## src/rtl/instruction_fetch_if.sv

```systemverilog
// Fetch-stage bundle: program counter, program memory read port,
// flush, and the instruction handshake toward decode.
interface instruction_fetch_if #(
   parameter int ADDR_W = 12
);
   logic [ADDR_W-1:0] pc_value;
   logic              pc_enable;
   logic [ADDR_W-1:0] mem_addr;
   logic              mem_req;
   logic              mem_ack;
   logic [7:0]        mem_data;
   logic              flush;
   logic              instr_valid;
   logic              instr_ready;
   logic [7:0]        opcode;
   logic [15:0]       operand;
   logic [1:0]        instr_len;
   logic [ADDR_W-1:0] instr_addr;

   modport master (
      input  pc_value,
      input  mem_ack,
      input  mem_data,
      input  flush,
      input  instr_ready,
      output pc_enable,
      output mem_addr,
      output mem_req,
      output instr_valid,
      output opcode,
      output operand,
      output instr_len,
      output instr_addr
   );

   modport slave (
      output pc_value,
      output mem_ack,
      output mem_data,
      output flush,
      output instr_ready,
      input  pc_enable,
      input  mem_addr,
      input  mem_req,
      input  instr_valid,
      input  opcode,
      input  operand,
      input  instr_len,
      input  instr_addr
   );
endinterface

```

## src/rtl/instruction_fetch.sv

```systemverilog
// Instruction fetch: reads 1-3 bytes per instruction, pulses the PC
// once per byte, and presents the instruction over valid/ready.
module instruction_fetch #(
   parameter int ADDR_W = 12
) (
   input  logic                clk,
   input  logic                reset,
   instruction_fetch_if.master bus
);

   typedef enum logic [1:0] {
      S_IDLE,
      S_FETCH,
      S_STEP,
      S_HOLD
   } state_t;

   state_t            r_state;
   state_t            w_next;
   logic [1:0]        r_cnt;
   logic [7:0]        r_opcode;
   logic [15:0]       r_operand;
   logic [1:0]        r_len;
   logic [ADDR_W-1:0] r_addr;
   logic              r_pc_en;
   logic              r_valid;
   logic              w_mem_req;
   logic [ADDR_W-1:0] w_mem_addr;
   logic              w_take;

   function automatic logic [1:0] len_decode(input logic [7:0] op);
      logic [1:0] len;
      unique case (op[7:6])
         2'b00:   len = 2'd1;
         2'b01:   len = 2'd2;
         default: len = 2'd3;
      endcase
      return len;
   endfunction

   assign w_take = (r_state == S_FETCH) && bus.mem_ack && !bus.flush;

   always_ff @(posedge clk or posedge reset) begin
      if (reset) begin
         r_state <= S_IDLE;
         r_pc_en <= 1'b0;
         r_valid <= 1'b0;
      end else begin
         r_state <= w_next;
         r_pc_en <= (w_next == S_STEP);
         r_valid <= (w_next == S_HOLD);
      end
   end

   always_comb begin
      w_next     = r_state;
      w_mem_req  = 1'b0;
      w_mem_addr = '0;
      unique case (r_state)
         S_IDLE:  w_next = S_FETCH;
         S_FETCH: begin
            w_mem_req  = 1'b1;
            w_mem_addr = bus.pc_value;
            if (bus.mem_ack)
               w_next = S_STEP;
         end
         S_STEP: begin
            if (r_cnt < r_len)
               w_next = S_FETCH;
            else
               w_next = S_HOLD;
         end
         S_HOLD: begin
            if (r_valid && bus.instr_ready)
               w_next = S_FETCH;
         end
         default: w_next = S_IDLE;
      endcase
      if (bus.flush)
         w_next = S_IDLE;
   end

   // Slot index r_cnt selects which byte the acknowledged data lands in
   always_ff @(posedge clk or posedge reset) begin
      if (reset) begin
         r_cnt     <= '0;
         r_opcode  <= '0;
         r_operand <= '0;
         r_len     <= '0;
         r_addr    <= '0;
      end else if (bus.flush) begin
         r_cnt <= '0;
      end else begin
         unique case (r_state)
            S_IDLE: r_cnt <= '0;
            S_FETCH: begin
               if (r_cnt == 2'd0)
                  r_addr <= bus.pc_value;
               if (w_take) begin
                  r_cnt <= r_cnt + 2'd1;
                  unique case (r_cnt)
                     2'd0: begin
                        r_opcode  <= bus.mem_data;
                        r_len     <= len_decode(bus.mem_data);
                        r_operand <= '0;
                     end
                     2'd1:    r_operand[7:0]  <= bus.mem_data;
                     default: r_operand[15:8] <= bus.mem_data;
                  endcase
               end
            end
            S_HOLD: begin
               if (r_valid && bus.instr_ready)
                  r_cnt <= '0;
            end
            default: ;
         endcase
      end
   end

   assign bus.mem_req     = w_mem_req;
   assign bus.mem_addr    = w_mem_addr;
   assign bus.pc_enable   = r_pc_en & ~bus.flush;
   assign bus.instr_valid = r_valid & ~bus.flush;
   assign bus.opcode      = r_opcode;
   assign bus.operand     = r_operand;
   assign bus.instr_len   = r_len;
   assign bus.instr_addr  = r_addr;

endmodule

```

## src/flat_wrapper.sv

```systemverilog
// flat-port wrapper written by rule: the top's interface ports become plain ports
module instruction_fetch_flat 
#(
   parameter int ADDR_W = 12
)
  (clk, reset, bus_pc_value, bus_mem_ack, bus_mem_data, bus_flush, bus_instr_ready, bus_pc_enable, bus_mem_addr, bus_mem_req, bus_instr_valid, bus_opcode, bus_operand, bus_instr_len, bus_instr_addr);
  instruction_fetch_if #(.ADDR_W(ADDR_W)) bus_i ();
  input  logic clk;
  input  logic reset;
  input wire logic [$bits(bus_i.pc_value)-1:0] bus_pc_value;
  input wire logic [$bits(bus_i.mem_ack)-1:0] bus_mem_ack;
  input wire logic [$bits(bus_i.mem_data)-1:0] bus_mem_data;
  input wire logic [$bits(bus_i.flush)-1:0] bus_flush;
  input wire logic [$bits(bus_i.instr_ready)-1:0] bus_instr_ready;
  output wire logic [$bits(bus_i.pc_enable)-1:0] bus_pc_enable;
  output wire logic [$bits(bus_i.mem_addr)-1:0] bus_mem_addr;
  output wire logic [$bits(bus_i.mem_req)-1:0] bus_mem_req;
  output wire logic [$bits(bus_i.instr_valid)-1:0] bus_instr_valid;
  output wire logic [$bits(bus_i.opcode)-1:0] bus_opcode;
  output wire logic [$bits(bus_i.operand)-1:0] bus_operand;
  output wire logic [$bits(bus_i.instr_len)-1:0] bus_instr_len;
  output wire logic [$bits(bus_i.instr_addr)-1:0] bus_instr_addr;
  assign bus_i.pc_value = bus_pc_value;
  assign bus_i.mem_ack = bus_mem_ack;
  assign bus_i.mem_data = bus_mem_data;
  assign bus_i.flush = bus_flush;
  assign bus_i.instr_ready = bus_instr_ready;
  assign bus_pc_enable = bus_i.pc_enable;
  assign bus_mem_addr = bus_i.mem_addr;
  assign bus_mem_req = bus_i.mem_req;
  assign bus_instr_valid = bus_i.instr_valid;
  assign bus_opcode = bus_i.opcode;
  assign bus_operand = bus_i.operand;
  assign bus_instr_len = bus_i.instr_len;
  assign bus_instr_addr = bus_i.instr_addr;
  instruction_fetch #(.ADDR_W(ADDR_W)) u_core (.clk(clk), .reset(reset), .bus(bus_i));
endmodule
```

## config.mk

```make
export PLATFORM = ihp-sg13g2
export DESIGN_NAME = instruction_fetch_flat
export DESIGN_NICKNAME = d
export VERILOG_FILES = /design/src/rtl/instruction_fetch_if.sv /design/src/rtl/instruction_fetch.sv /design/src/flat_wrapper.sv
export SDC_FILE = /design/constraint.sdc
export NUM_CORES = 1
export LEC_CHECK = 0
export ABC_AREA = 1
export ABC_CLOCK_PERIOD_IN_PS = 1700
export BUFFER_PORTS_ARGS = -buffer_cell sg13g2_buf_2
export CAP_MARGIN = 10
export CORE_MARGIN = 20
export CORE_UTILIZATION = 54
export CTS_CLUSTER_DIAMETER = 100
export CTS_CLUSTER_SIZE = 5
export DETAILED_ROUTE_END_ITERATION = 10
export PLACE_DENSITY = 0.87
export SYNTH_ARGS = -nofsm -noshare
export SYNTH_HDL_FRONTEND = slang
export SYNTH_SLANG_ARGS = --single-unit
```

## constraint.sdc

```tcl
create_clock -name clk -period 1.7 [get_ports clk]
set_input_delay 0.255 -clock clk [delete_from_list [all_inputs] [get_ports clk]]
set_output_delay 0.255 -clock clk [all_outputs]
set_load 0.01 [all_outputs]
```

* Yosys cells after proc, flatten, opt, wreduce, memory -nomap -nowiden *
Cells that the tools add are included.

operators by class
  multiply operators = 0
  reduce and logical (&&, ||, !) cells = 14
  $add $sub $neg = 1
  eq/ne operators = 9
  shift operators = 0
  div/mod/pow operators = 0
  muxes and demuxes = 14
  magnitude comparators = 1
  bitwise gates (word level) = 4

operator list
  kind                                                    count
  case mux 8 bit (2 select lines)                         2
  2-to-1 mux 2 bit                                        7
  2-to-1 mux 12 bit                                       1
  AND reduction 4 bit                                     3
  == test 2 bit (second input constant)                   4
  case mux 2 bit (4 select lines)                         1
  == test 2 x 1 -> 1 bit (second input constant)          3
  logical NOT 2 bit                                       3
  inequality test 3 x 2 -> 1 bit (second input constant)  2
  case mux 2 bit (3 select lines)                         1
  AND reduction 3 bit                                     2
  case mux 2 bit (2 select lines)                         1
  nonzero test 4 bit                                      1
  logical AND 1 bit                                       3
  adder 2 x 1 -> 2 bit (second input constant)            1
  bitwise AND 1 bit                                       2
  < comparator 2 bit                                      1
  NOT 1 bit                                               2
  nonzero test 2 bit                                      1
  logical NOT 1 bit                                       1
  2-to-1 mux 1 bit                                        1

storage, ports and cells
  bits in latches = 0
  output and inout port bits = 53
  bits in registers = 44
  bits in read-only memories = 0
  word-level logic and storage cells = 52
  input bits = 25
  memory bits (writable) = 0
  memories = 0

* Logic depth before layout (Yosys ltp) *
Gate-level depths: netlist of the first run.

  depth after elaboration = 6
  mapped depth = 8
  gate-level depth less buffers = 7

* Worst setup path after synthesis of the first run *
OpenSTA, ideal clock, no wires.

  kind = input to register
  start point = input port bus_flush
  end point = register u_core.r_opcode[0] (netlist: u_core.bus.opcode[0])
  cell stages on the path = 7
  path slack = 0.737 ns
  data arrival time = 0.841 ns
  buffers on the path = 2
  data required time = 1.578 ns
  setup time = 0.122 ns
  cells stage by stage = inv_1 nand3_1 buf_2 nor2_2 buf_8 nor2_1 a21oi_1

between the ends
  cells in the longest elaborated chain, start to end = 3
  elaborated cells between the ends (all ways) = 4
  those cells by class = bitwise: 1; reduce/logical: 3

ends and longest elaborated chain
  element                                 line                      text
  start: declaration                      flat_wrapper.sv:13        input wire logic [$bits(bus_i.flush)-1:0] bus_flush;
  logical NOT 1 bit                       instruction_fetch.sv:41   assign w_take = (r_state == S_FETCH) && bus.mem_ack && !bus.flush;
  logical AND 1 bit                       instruction_fetch.sv:41
  AND reduction 4 bit (no source line) *  n/a
  end signal: assignment                  instruction_fetch.sv:103  r_opcode <= bus.mem_data;
  end: declaration                        instruction_fetch.sv:21   logic [7:0] r_opcode;

Mark *: on every way between the ends. The rest lies on a longest branch, timed or not.
A chain may end at the register's enable or synchronous reset.

* Worst setup path after layout of the first run *
  start point = register u_core.r_state[0]
  end point = output port bus_mem_addr[0]

between the ends
  cells in the longest elaborated chain, start to end = 2

ends and longest elaborated chain
  element                   line                     text
  start: declaration        instruction_fetch.sv:18  state_t r_state;
  start signal: assignment  instruction_fetch.sv:49  r_state <= w_next;
  == test 2 x 1 -> 1 bit    instruction_fetch.sv:59  unique case (r_state)
  2-to-1 mux 12 bit         instruction_fetch.sv:59
  end: declaration          flat_wrapper.sv:16       output wire logic [$bits(bus_i.mem_addr)-1:0] bus_mem_addr;

Every way passes these cells.

==> results of run 1 <==
==> final cells by class <==
type | count | area, sq um
Clock inverter | 4 | 21.8
Fill cell | 311 | 1650
Clock buffer | 9 | 131
Timing Repair Buffer | 94 | 822
Multi-Input combinational cell | 135 | 1100
Inverter | 32 | 181
Sequential cell | 44 | 2160
==> logic make-up (layout without fill, tap and decap cells) <==
| family | count (synthesis) | count (layout) |
|---|---|---|
| and+or+nand+nor | 93 | 93 |
| DFF | 44 | 44 |
| AOI/OAI and AO/OA | 42 | 42 |
| buffers and inverters | 38 | 139 |
==> metrics by stage <==
| step | instances | setup slack [ns] | total power [W] |
|---|---|---|---|
| 2_1_floorplan | 217 | 0.469 | 0.00194 |
| 3_5_place_dp | 305 | 0.473 | 0.00219 |
| 5_1_grt | 318 | 0.355 | 0.00269 |
| 3_3_place_gp | 305 | 0.532 | 0.00217 |
| 4_1_cts | 318 | 0.459 | 0.00261 |
| 6_report | 318 | 0.472 | 0.00258 |
==> routing by layer <==
metal | up-vias | routed length [um] | track usage [%]
Metal5 | - | 0 | 0
Metal4 | 0 | 82 | 0
Metal3 | 9 | 2880 | 9.94
Metal2 | 715 | 4280 | 19.8
Metal1 | 911 | - | -
==> critical path, cell delays in order (launching register included) <==
cell      delay, ns
dfrbpq_1       0.23
nand2_1        0.16
buf_1          0.18
nor2_1         0.09
buf_2          0.10
==> cell usage in the layout, fill, tap and decap left out <==
master / Yosys / routed
inv_4: 1 / 1
a21oi_1: 9 / 9
nor2_2: 3 / 3
nand2_1: 54 / 54
nand2_2: 4 / 4
dfrbpq_1: 44 / 44
buf_4: 1 / 9
o21ai_1: 33 / 33
inv_1: 30 / 34
nor2_1: 22 / 22
nand3_1: 5 / 5
buf_1: 3 / 17
nor2b_1: 3 / 3
nand2b_1: 1 / 1
inv_2: 1 / 1
buf_2: 1 / 77
nor3_1: 1 / 1
==> flip-flops by register name, indices dropped and copies added, names as in the netlist <==
register               flops
u_core.bus.operand        16
u_core.bus.instr_addr     12
u_core.bus.opcode          8
u_core.bus.instr_len       2
u_core.r_cnt               2
u_core.r_state             2
u_core.r_pc_en             1
u_core.r_valid             1
==> power breakdown <==
group | internal (W) | total, W | switching [W]
sequential | 0.00166 | 0.00173 | 0.0000714
combinational | 0.000193 | 0.000428 | 0.000235
clock | 0.000202 | 0.000424 | 0.000222
total | 0.00206 | 0.00258 | 0.000529
==> worst min-delay path by stage <==
stage / start / to / depth (start not counted)
final: bus_flush / u_core.r_state[0]$_DFF_PP0_ / 2
after global routing: bus_flush / u_core.r_state[0]$_DFF_PP0_ / 2
after CTS: bus_flush / u_core.r_state[0]$_DFF_PP0_ / 2
after detailed placement: u_core.bus.operand[1]$_DFFE_PP0P_ / u_core.bus.operand[1]$_DFFE_PP0P_ / 2
after global placement: u_core.bus.instr_addr[1]$_DFFE_PP0P_ / u_core.bus.instr_addr[1]$_DFFE_PP0P_ / 2
after floorplan: u_core.bus.operand[15]$_DFFE_PP0P_ / u_core.bus.operand[15]$_DFFE_PP0P_ / 2
==> results.sh, run 1 <==
export IMPL_stdcell_area_sq_um=4410
export IMPL_drive_above_1_share_pct=29.9
export IMPL_power_density_nw_per_um2=586
export IMPL_final_nets=341
export IMPL_yosysMostFrequentCell="nand2_1"
export IMPL_timing_rr_end="u_core.bus.opcode[0]$_DFFE_PP0P_"
export IMPL_synth_common_cells="nand2_1, dfrbpq_1, o21ai_1"
export IMPL_antennaDiodeCount=0
export IMPL_clock_sinks=44
export IMPL_die_w_um=121
export IMPL_r2r_slack_ns=0.57
export IMPL_postRouteAntennaNets=0
export IMPL_ys_warn_count=1
export IMPL_post_route_util_pct=72.8
export IMPL_irDropWorstVdd_uv=6770
export IMPL_viasPerCell=5.14
export IMPL_relSlewSlack_pct=91.6
export IMPL_fmax_ghz=0.815
export IMPL_post_route_period_util_pct=72.2
export IMPL_tightestPinTransition_ns=0.209
export IMPL_drt_iter0_markers=74
export IMPL_rsz0062_at_grt="no"
export IMPL_synthXorXnorAreaFrac_pct=0
export IMPL_drcViolationCount=0
export IMPL_synth_cell_type_count=18
export IMPL_netlist_area_sq_um=3510
export IMPL_synth_nets=242
export IMPL_postCtsHoldBufs=0
export IMPL_grt_pass1_vias=1696
export IMPL_whs_ns=0.173
export IMPL_maxCapViolCount=0
export IMPL_first_pass_iters=4
export IMPL_synth_area_top_cells="dfrbpq_1, nand2_1, o21ai_1, inv_1, nor2_1"
export IMPL_hp_class="input port to register"
export IMPL_syn2layout_area_growth_pct=25.8
export IMPL_pin_count=78
export IMPL_numCtsBuffers=9
export IMPL_clkLatencyLatePin_ns=0.22
export IMPL_crit_end="bus_mem_addr[0]"
export IMPL_post_drt_wl_per_cell_um=22.8
export IMPL_via_count=1635
export IMPL_root_buffer="buf_4"
export IMPL_outcome="finished clean"
export IMPL_grt_pass1_wl_um=11200
export IMPL_htreeDepth=3
export IMPL_avgSynthCellArea_sq_um=16.2
export IMPL_cp_required_ns=1.44
export IMPL_synth_seq_cells=44
export IMPL_grt_usage_pct=7.13
export IMPL_post_cts_setup_buffers=0
export IMPL_initial_core_util_pct=57.8
export IMPL_synth_compound_area_share_pct=10.9
export IMPL_drv_slew=0
export IMPL_hold_violations=0
export IMPL_nWellTaps=0
export IMPL_synthesis_instances=217
export IMPL_grt_overflow=0
export IMPL_worst_setup_path_start_kind="register"
export IMPL_cts_repair_resized=0
export IMPL_dieHeight_um=121
export IMPL_grt_max_degree=9
export IMPL_cp_startpoint="u_core.r_state[0]$_DFF_PP0_"
export IMPL_crit_fanout=8
export IMPL_finalCriticalPeriod_ns=1.23
export IMPL_gp_congestion=0.541
export IMPL_cp_end_kind="output port"
export IMPL_clk_path_buf_depth=2
export IMPL_cp_arrival_ns=0.97
export IMPL_dp_hpwl_um=5930
export IMPL_place_area_sq_um=4260
export IMPL_synth_flop_cell="dfrbpq_1"
export IMPL_setup_viol=0
export IMPL_wirelength_um=7240
export IMPL_path_clk_slew_ns=0.04
export IMPL_synth_comb_area_leader="simple AND/OR/NAND/NOR gates"
export IMPL_synth_top_area_share_pct=61.5
export IMPL_synth_area_mux_share_pct=0
export IMPL_r2r_start="u_core.r_state[0]$_DFF_PP0_"
export IMPL_antenna_found_initial=0
export IMPL_drv_fanout=0
export IMPL_rows=20
export IMPL_cts_tree="built"
export IMPL_coreArea_sq_um=6060
export IMPL_io_buffers=77
export IMPL_fin_skew_ns=0.00248
export IMPL_reg2regPathDepth=7
export IMPL_yosysSeqAreaShare_pct=61.5
export IMPL_yosys_area_top_type="dfrbpq_1"
export IMPL_die_area_sq_um=14500
export IMPL_worstSetupPathType="register to output port"
export IMPL_p_leak_nw=126
export IMPL_setup_tns_ns=0
export IMPL_synthSimpleGateAreaFrac_pct=20.5
Note: power is estimated with default switching activity, not from simulation.
==> run 2: changes to the inputs <==
- ABC_AREA: 1 -> 0
- ABC_CLOCK_PERIOD_IN_PS: 1700 -> 1100
- CORE_UTILIZATION: 54 -> 45
- PLACE_DENSITY: 0.87 -> 0.77
- clock period: 1.7 -> 1.1 ns (I/O delays scaled with it)
==> results.sh, run 2 <==
export IMPL_hold_violations=0
export IMPL_numCtsBuffers=9
export IMPL_htreeDepth=3
export IMPL_cp_required_ns=1.21
export IMPL_cts_tree="built"
export IMPL_path_clk_slew_ns=0.04
export IMPL_yosysMostFrequentCell="dfrbpq_1"
export IMPL_postRouteAntennaNets=0
export IMPL_viasPerCell=5.44
export IMPL_rows=22
export IMPL_clk_path_buf_depth=2
export IMPL_post_route_period_util_pct=97.4
export IMPL_final_cell_mix="buf_2, dfrbpq_1, mux2_1"
export IMPL_final_nets=282
export IMPL_dieHeight_um=129
export IMPL_nWellTaps=0
export IMPL_setup_tns_ns=0
export IMPL_synth_common_cells="dfrbpq_1, mux2_1, and2_1"
export IMPL_synth_seq_cells=44
export IMPL_place_area_sq_um=4310
export IMPL_holdPathStages=2
export IMPL_timing_rr_end="u_core.bus.instr_addr[0]$_DFFE_PP0P_"
export IMPL_clock_sinks=44
export IMPL_antennaDiodeCount=0
export IMPL_drt_iter0_markers=49
export IMPL_holdPathEnd="u_core.r_cnt[0]$_DFFE_PP0P_"
export IMPL_setup_viol=0
export IMPL_swShare_pct=18.4
export IMPL_outcome="finished clean"
export IMPL_die_area_sq_um=16700
export IMPL_grt_max_degree=9
export IMPL_tightestPinTransition_ns=0.226
export IMPL_drive_above_1_share_pct=40.9
export IMPL_post_route_util_pct=61.8
export IMPL_clkLatencyLatePin_ns=0.23
export IMPL_irDropWorstVdd_uv=7900
export IMPL_largest_register_ff_count=16
export IMPL_gp_congestion=0.511
export IMPL_internal_power_w=0.00317
export IMPL_crit_fanout=4
export IMPL_grt_pass1_wl_um=11000
export IMPL_yosysSeqAreaShare_pct=60.4
export IMPL_syn2layout_area_growth_pct=28.0
export IMPL_die_w_um=129
export IMPL_power_net_switching_w=0.000715
export IMPL_grt_pass1_vias=1573
export IMPL_r2r_start="u_core.r_state[1]$_DFF_PP0_"
export IMPL_fillers=388
export IMPL_hp_class="input port to register"
export IMPL_rsz0062_at_grt="yes"
export IMPL_synth_area_top_cells="dfrbpq_1, mux2_1, and2_1, buf_16, inv_1"
export IMPL_synthesis_instances=153
export IMPL_combPwrFrac_pct=16.8
export IMPL_grt_overflow=0
export IMPL_worstSetupPathType="register to register"
export IMPL_fin_cells=259
export IMPL_synth_top_area_share_pct=60.4
export IMPL_coreArea_sq_um=7380
export IMPL_p_leak_nw=204
export IMPL_reg2regPathDepth=5
export IMPL_fmax_ghz=0.933
export IMPL_finalCriticalPeriod_ns=1.07
export IMPL_post_drt_wl_per_cell_um=27.8
export IMPL_worst_setup_path_start_kind="register"
export IMPL_p_clk_share_pct=16.7
export IMPL_wirelength_um=7200
export IMPL_root_buffer="buf_4"
export IMPL_io_buffers=77
export IMPL_relSlewSlack_pct=91.0
export IMPL_drv_fanout=0
export IMPL_cp_end_kind="register"
export IMPL_initial_core_util_pct=48.3
export IMPL_antenna_found_initial=0
export IMPL_hold_start="bus_flush"
export IMPL_synth_cell_type_count=26
export IMPL_cp_arrival_ns=1.18
export IMPL_synth_nets=178
export IMPL_p_seq_share_pct=66.5
export IMPL_ys_warn_count=1
export IMPL_dp_hpwl_um=5840
export IMPL_power_density_nw_per_um2=851
export IMPL_synth_flop_cell="dfrbpq_1"
export IMPL_drv_slew=0
export IMPL_r2r_slack_ns=0.03
export IMPL_final_common_cell="buf_2"
export IMPL_netlist_area_sq_um=3570
export IMPL_dp_cells=242
export IMPL_avgSynthCellArea_sq_um=23.3
export IMPL_via_count=1410
export IMPL_pin_count=78
export IMPL_yosys_area_top_type="dfrbpq_1"
export IMPL_stdcell_area_sq_um=4570
export IMPL_maxCapViolCount=0
export IMPL_drcViolationCount=0
export IMPL_grt_usage_pct=6.17
export IMPL_fin_skew_ns=0.00634
export IMPL_first_pass_iters=4
## run 2: worst max-delay path, cell delays in order (launching register included)
cell and delay, ns:
dfrbpq_2 0.19, nand2b_2 0.14, buf_8 0.10, nor4_2 0.20
buf_2 0.16, mux2_1 0.17
## run 2: how the worst max path moves through the flow
stage               cells past startpoint  slack [ns]                         from                              endpoint
global route                            5       -0.03  u_core.r_state[1]$_DFF_PP0_  u_core.bus.instr_addr[0]$_DFFE_PP0P_
floorplan                               4        0.16  u_core.r_state[1]$_DFF_PP0_                       bus_mem_addr[2]
finish                                  5        0.03  u_core.r_state[1]$_DFF_PP0_  u_core.bus.instr_addr[0]$_DFFE_PP0P_
global placement                        5        0.11                    bus_flush   u_core.bus.instr_len[1]$_DFFE_PP0P_
CTS                                     5       0.003  u_core.r_state[1]$_DFF_PP0_  u_core.bus.instr_addr[3]$_DFFE_PP0P_
detailed placement                      4        0.09  u_core.r_state[1]$_DFF_PP0_  u_core.bus.instr_addr[3]$_DFFE_PP0P_
## run 2: through the flow
stage	total power [W]	setup slack [ns]	hold WS [ns]
2_1_floorplan	0.00291	0.157	0.236
3_3_place_gp	0.00323	0.107	0.308
3_5_place_dp	0.00324	0.0875	0.310
4_1_cts	0.00389	0.00251	0.119
5_1_grt	0.00403	-0.0345	0.118
6_report	0.00389	0.0283	0.129
## run 2: layout make-up
class                           instances  area [sq um]  area share [%]
Sequential cell                        44          2160            47.3
Multi-Input combinational cell         95          1260            27.6
Timing Repair Buffer                  100           949            20.8
Clock buffer                            9           131            2.86
Inverter                                7          45.4           0.993
Clock inverter                          4          21.8           0.477
## run 2: power by group through the flow
| stage | sequential [W] | combinational (W) | clock [W] |
|---|---|---|---|
| after CTS | 0.00259 | 0.000642 | 0.000661 |
| after global routing | 0.00261 | 0.000709 | 0.000716 |
| after global placement | 0.00261 | 0.000620 | 0 |
| after floorplan | 0.00264 | 0.000267 | 0 |
| final | 0.00259 | 0.000654 | 0.000647 |
| after detailed placement | 0.00261 | 0.000626 | 0 |
## run 2: repair_timing
action	CTS	global route
pin swaps	0	1
gates resized for setup	5	10
setup endpoints to repair	12	30
setup buffers	1	3
hold buffers	0	0
endpoints found under the hold margin	0	0
## run 2: layer usage
metal   up-vias  GRT usage [%]  routed length (um)
Metal1      763              -                   -
Metal2      635           16.9                4430
Metal3       12           8.62                2690
Metal4        0          0.172                  77
Metal5        -              0                   0
## run 2: logic make-up (layout without fill, tap and decap cells)
logic type      count (synthesis)  count (layout)  synth area share (%)
compound gates                  5               5                  1.47
xor+xnor                        1               1                 0.407
buf+inv                        14             120                  4.22
flops                          44              44                  60.4
mux                            38              38                  19.3
simple gates                   51              51                  14.1
==> run 3: changes to the inputs <==
- SETUP_SLACK_MARGIN: not set -> 0.2
==> results.sh, run 3 (synthesis results as in run 2) <==
export IMPL_final_cell_mix="buf_2, dfrbpq_1, mux2_1"
export IMPL_power_density_nw_per_um2=834
export IMPL_crit_buf_inv=2
export IMPL_cp_required_ns=1.21
export IMPL_worstSetupPathType="register to register"
export IMPL_maxCapViolCount=0
export IMPL_dp_cells=243
export IMPL_hold_violations=0
export IMPL_root_buffer="buf_4"
export IMPL_path_clk_slew_ns=0.04
export IMPL_grt_overflow=0
export IMPL_drt_iter0_markers=55
export IMPL_nWellTaps=0
export IMPL_hp_class="input port to register"
export IMPL_antennaDiodeCount=0
export IMPL_fin_cells=263
export IMPL_final_common_cell="buf_2"
export IMPL_setup_viol=0
export IMPL_outcome="finished clean"
export IMPL_rsz0062_at_grt="yes"
export IMPL_clock_sinks=44
export IMPL_wirelength_um=7370
export IMPL_postRouteAntennaNets=0
export IMPL_numCtsBuffers=9
export IMPL_gp_congestion=0.515
export IMPL_via_count=1428
export IMPL_crit_fanout=6
export IMPL_drv_slew=0
export IMPL_first_pass_iters=4
export IMPL_p_leak_nw=204
export IMPL_cp_end_kind="register"
export IMPL_drive_above_1_share_pct=42.2
export IMPL_dp_hpwl_um=5690
export IMPL_finalCriticalPeriod_ns=1.05
export IMPL_initial_core_util_pct=48.3
export IMPL_crit_path_max_incr_delay_ns=0.24
export IMPL_rows=22
export IMPL_syn2layout_area_growth_pct=31.1
export IMPL_clk_path_buf_depth=2
export IMPL_setup_tns_ns=0
export IMPL_grt_pass1_vias=1585
export IMPL_grt_usage_pct=6.30
export IMPL_path_cells="nand2b_2, buf_4, or4_1, buf_8, mux2_1"
export IMPL_largest_register_ff_count=16
export IMPL_post_drt_wl_per_cell_um=28.0
export IMPL_cp_top_family="simple AND/OR/NAND/NOR gates"
export IMPL_drcViolationCount=0
export IMPL_cts_tree="built"
export IMPL_viasPerCell=5.43
export IMPL_fmax_ghz=0.951
export IMPL_postCtsHoldBufs=0
export IMPL_fin_skew_ns=0.00270
export IMPL_coreArea_sq_um=7380
export IMPL_irDropWorstVdd_uv=8830
export IMPL_post_route_period_util_pct=95.5
export IMPL_io_buffers=77
export IMPL_relSlewSlack_pct=89.9
export IMPL_tightestPinTransition_ns=0.254
export IMPL_dieHeight_um=129
export IMPL_htreeDepth=3
export IMPL_die_w_um=129
export IMPL_cp_arrival_ns=1.16
export IMPL_die_area_sq_um=16700
export IMPL_cp_slowest_cell="or4_1"
export IMPL_grt_pass1_wl_um=10900
export IMPL_antenna_found_initial=0
export IMPL_worst_setup_path_start_kind="register"
export IMPL_drv_fanout=0
export IMPL_pin_count=78
export IMPL_clkLatencyLatePin_ns=0.22
export IMPL_grt_max_degree=9
export IMPL_final_nets=286
[run 3: worst register-to-register path, stage by stage, from the launching register on]
cell and delay [ns]:
dfrbpq_2 0.19, nand2b_2 0.14, buf_4 0.11, or4_1 0.24
buf_8 0.12, mux2_1 0.13
[run 3: layout make-up]
cell class | instances | area, sq um
inverter | 7 | 45.4
multi-input combinational | 95 | 1270
clock buffer | 9 | 131
timing repair buffer | 104 | 1050
clock inverter | 4 | 21.8
fill | 366 | 2710
sequential | 44 | 2160
[run 3: path summary, 6_finish.rpt]
kind / end / slack [ns] / cells past startpoint / start
hold / removal: u_core.r_state[0]$_DFF_PP0_ / 0.14 / 2 / bus_mem_ack
setup / recovery: u_core.bus.opcode[4]$_DFFE_PP0P_ / 0.05 / 5 / u_core.r_state[1]$_DFF_PP0_
setup reg to reg: u_core.bus.opcode[4]$_DFFE_PP0P_ / 0.05 / 5 / u_core.r_state[1]$_DFF_PP0_
hold reg to reg: u_core.bus.operand[12]$_DFFE_PP0P_ / 0.32 / 1 / u_core.bus.operand[12]$_DFFE_PP0P_
max in group asynchronous: u_core.bus.operand[3]$_DFFE_PP0P_ / 0.58 / 4 / reset
min in group asynchronous: u_core.bus.instr_addr[9]$_DFFE_PP0P_ / 0.20 / 2 / reset
[run 3: what timing repair did]
action	CTS	global route
pin swaps	14	3
resized for setup	17	6
setup buffers	6	1
endpoints found under the hold margin	0	0
endpoints found under the setup margin	54	55
[run 3: layer usage]
metal / vias up / GRT usage (%) / routed length (um)
Metal5: - / 0 / 0
Metal3: 21 / 8.84 / 2740
Metal4: 0 / 0 / 146
Metal1: 774 / - / -
Metal2: 633 / 17.4 / 4490
[run 3: metrics by stage]
stage                     area, sq um  utilization (%)  total power, W  setup WS, ns  hold WS, ns
after floorplan                  3570                -         0.00291         0.165        0.236
after global placement           4330             58.6         0.00323         0.133        0.304
after detailed placement         4330             58.6         0.00324         0.101        0.306
after CTS                        4630             62.7         0.00392        0.0865        0.127
after global routing             4680             63.3         0.00405       0.00844        0.111
final                            4680             63.3         0.00390        0.0490        0.136
[run 3: where the power goes]
group	internal, W	switching, W
registers	0.00249	0.0000911
clock network	0.000311	0.000340
logic	0.000380	0.000286
total	0.00318	0.000718
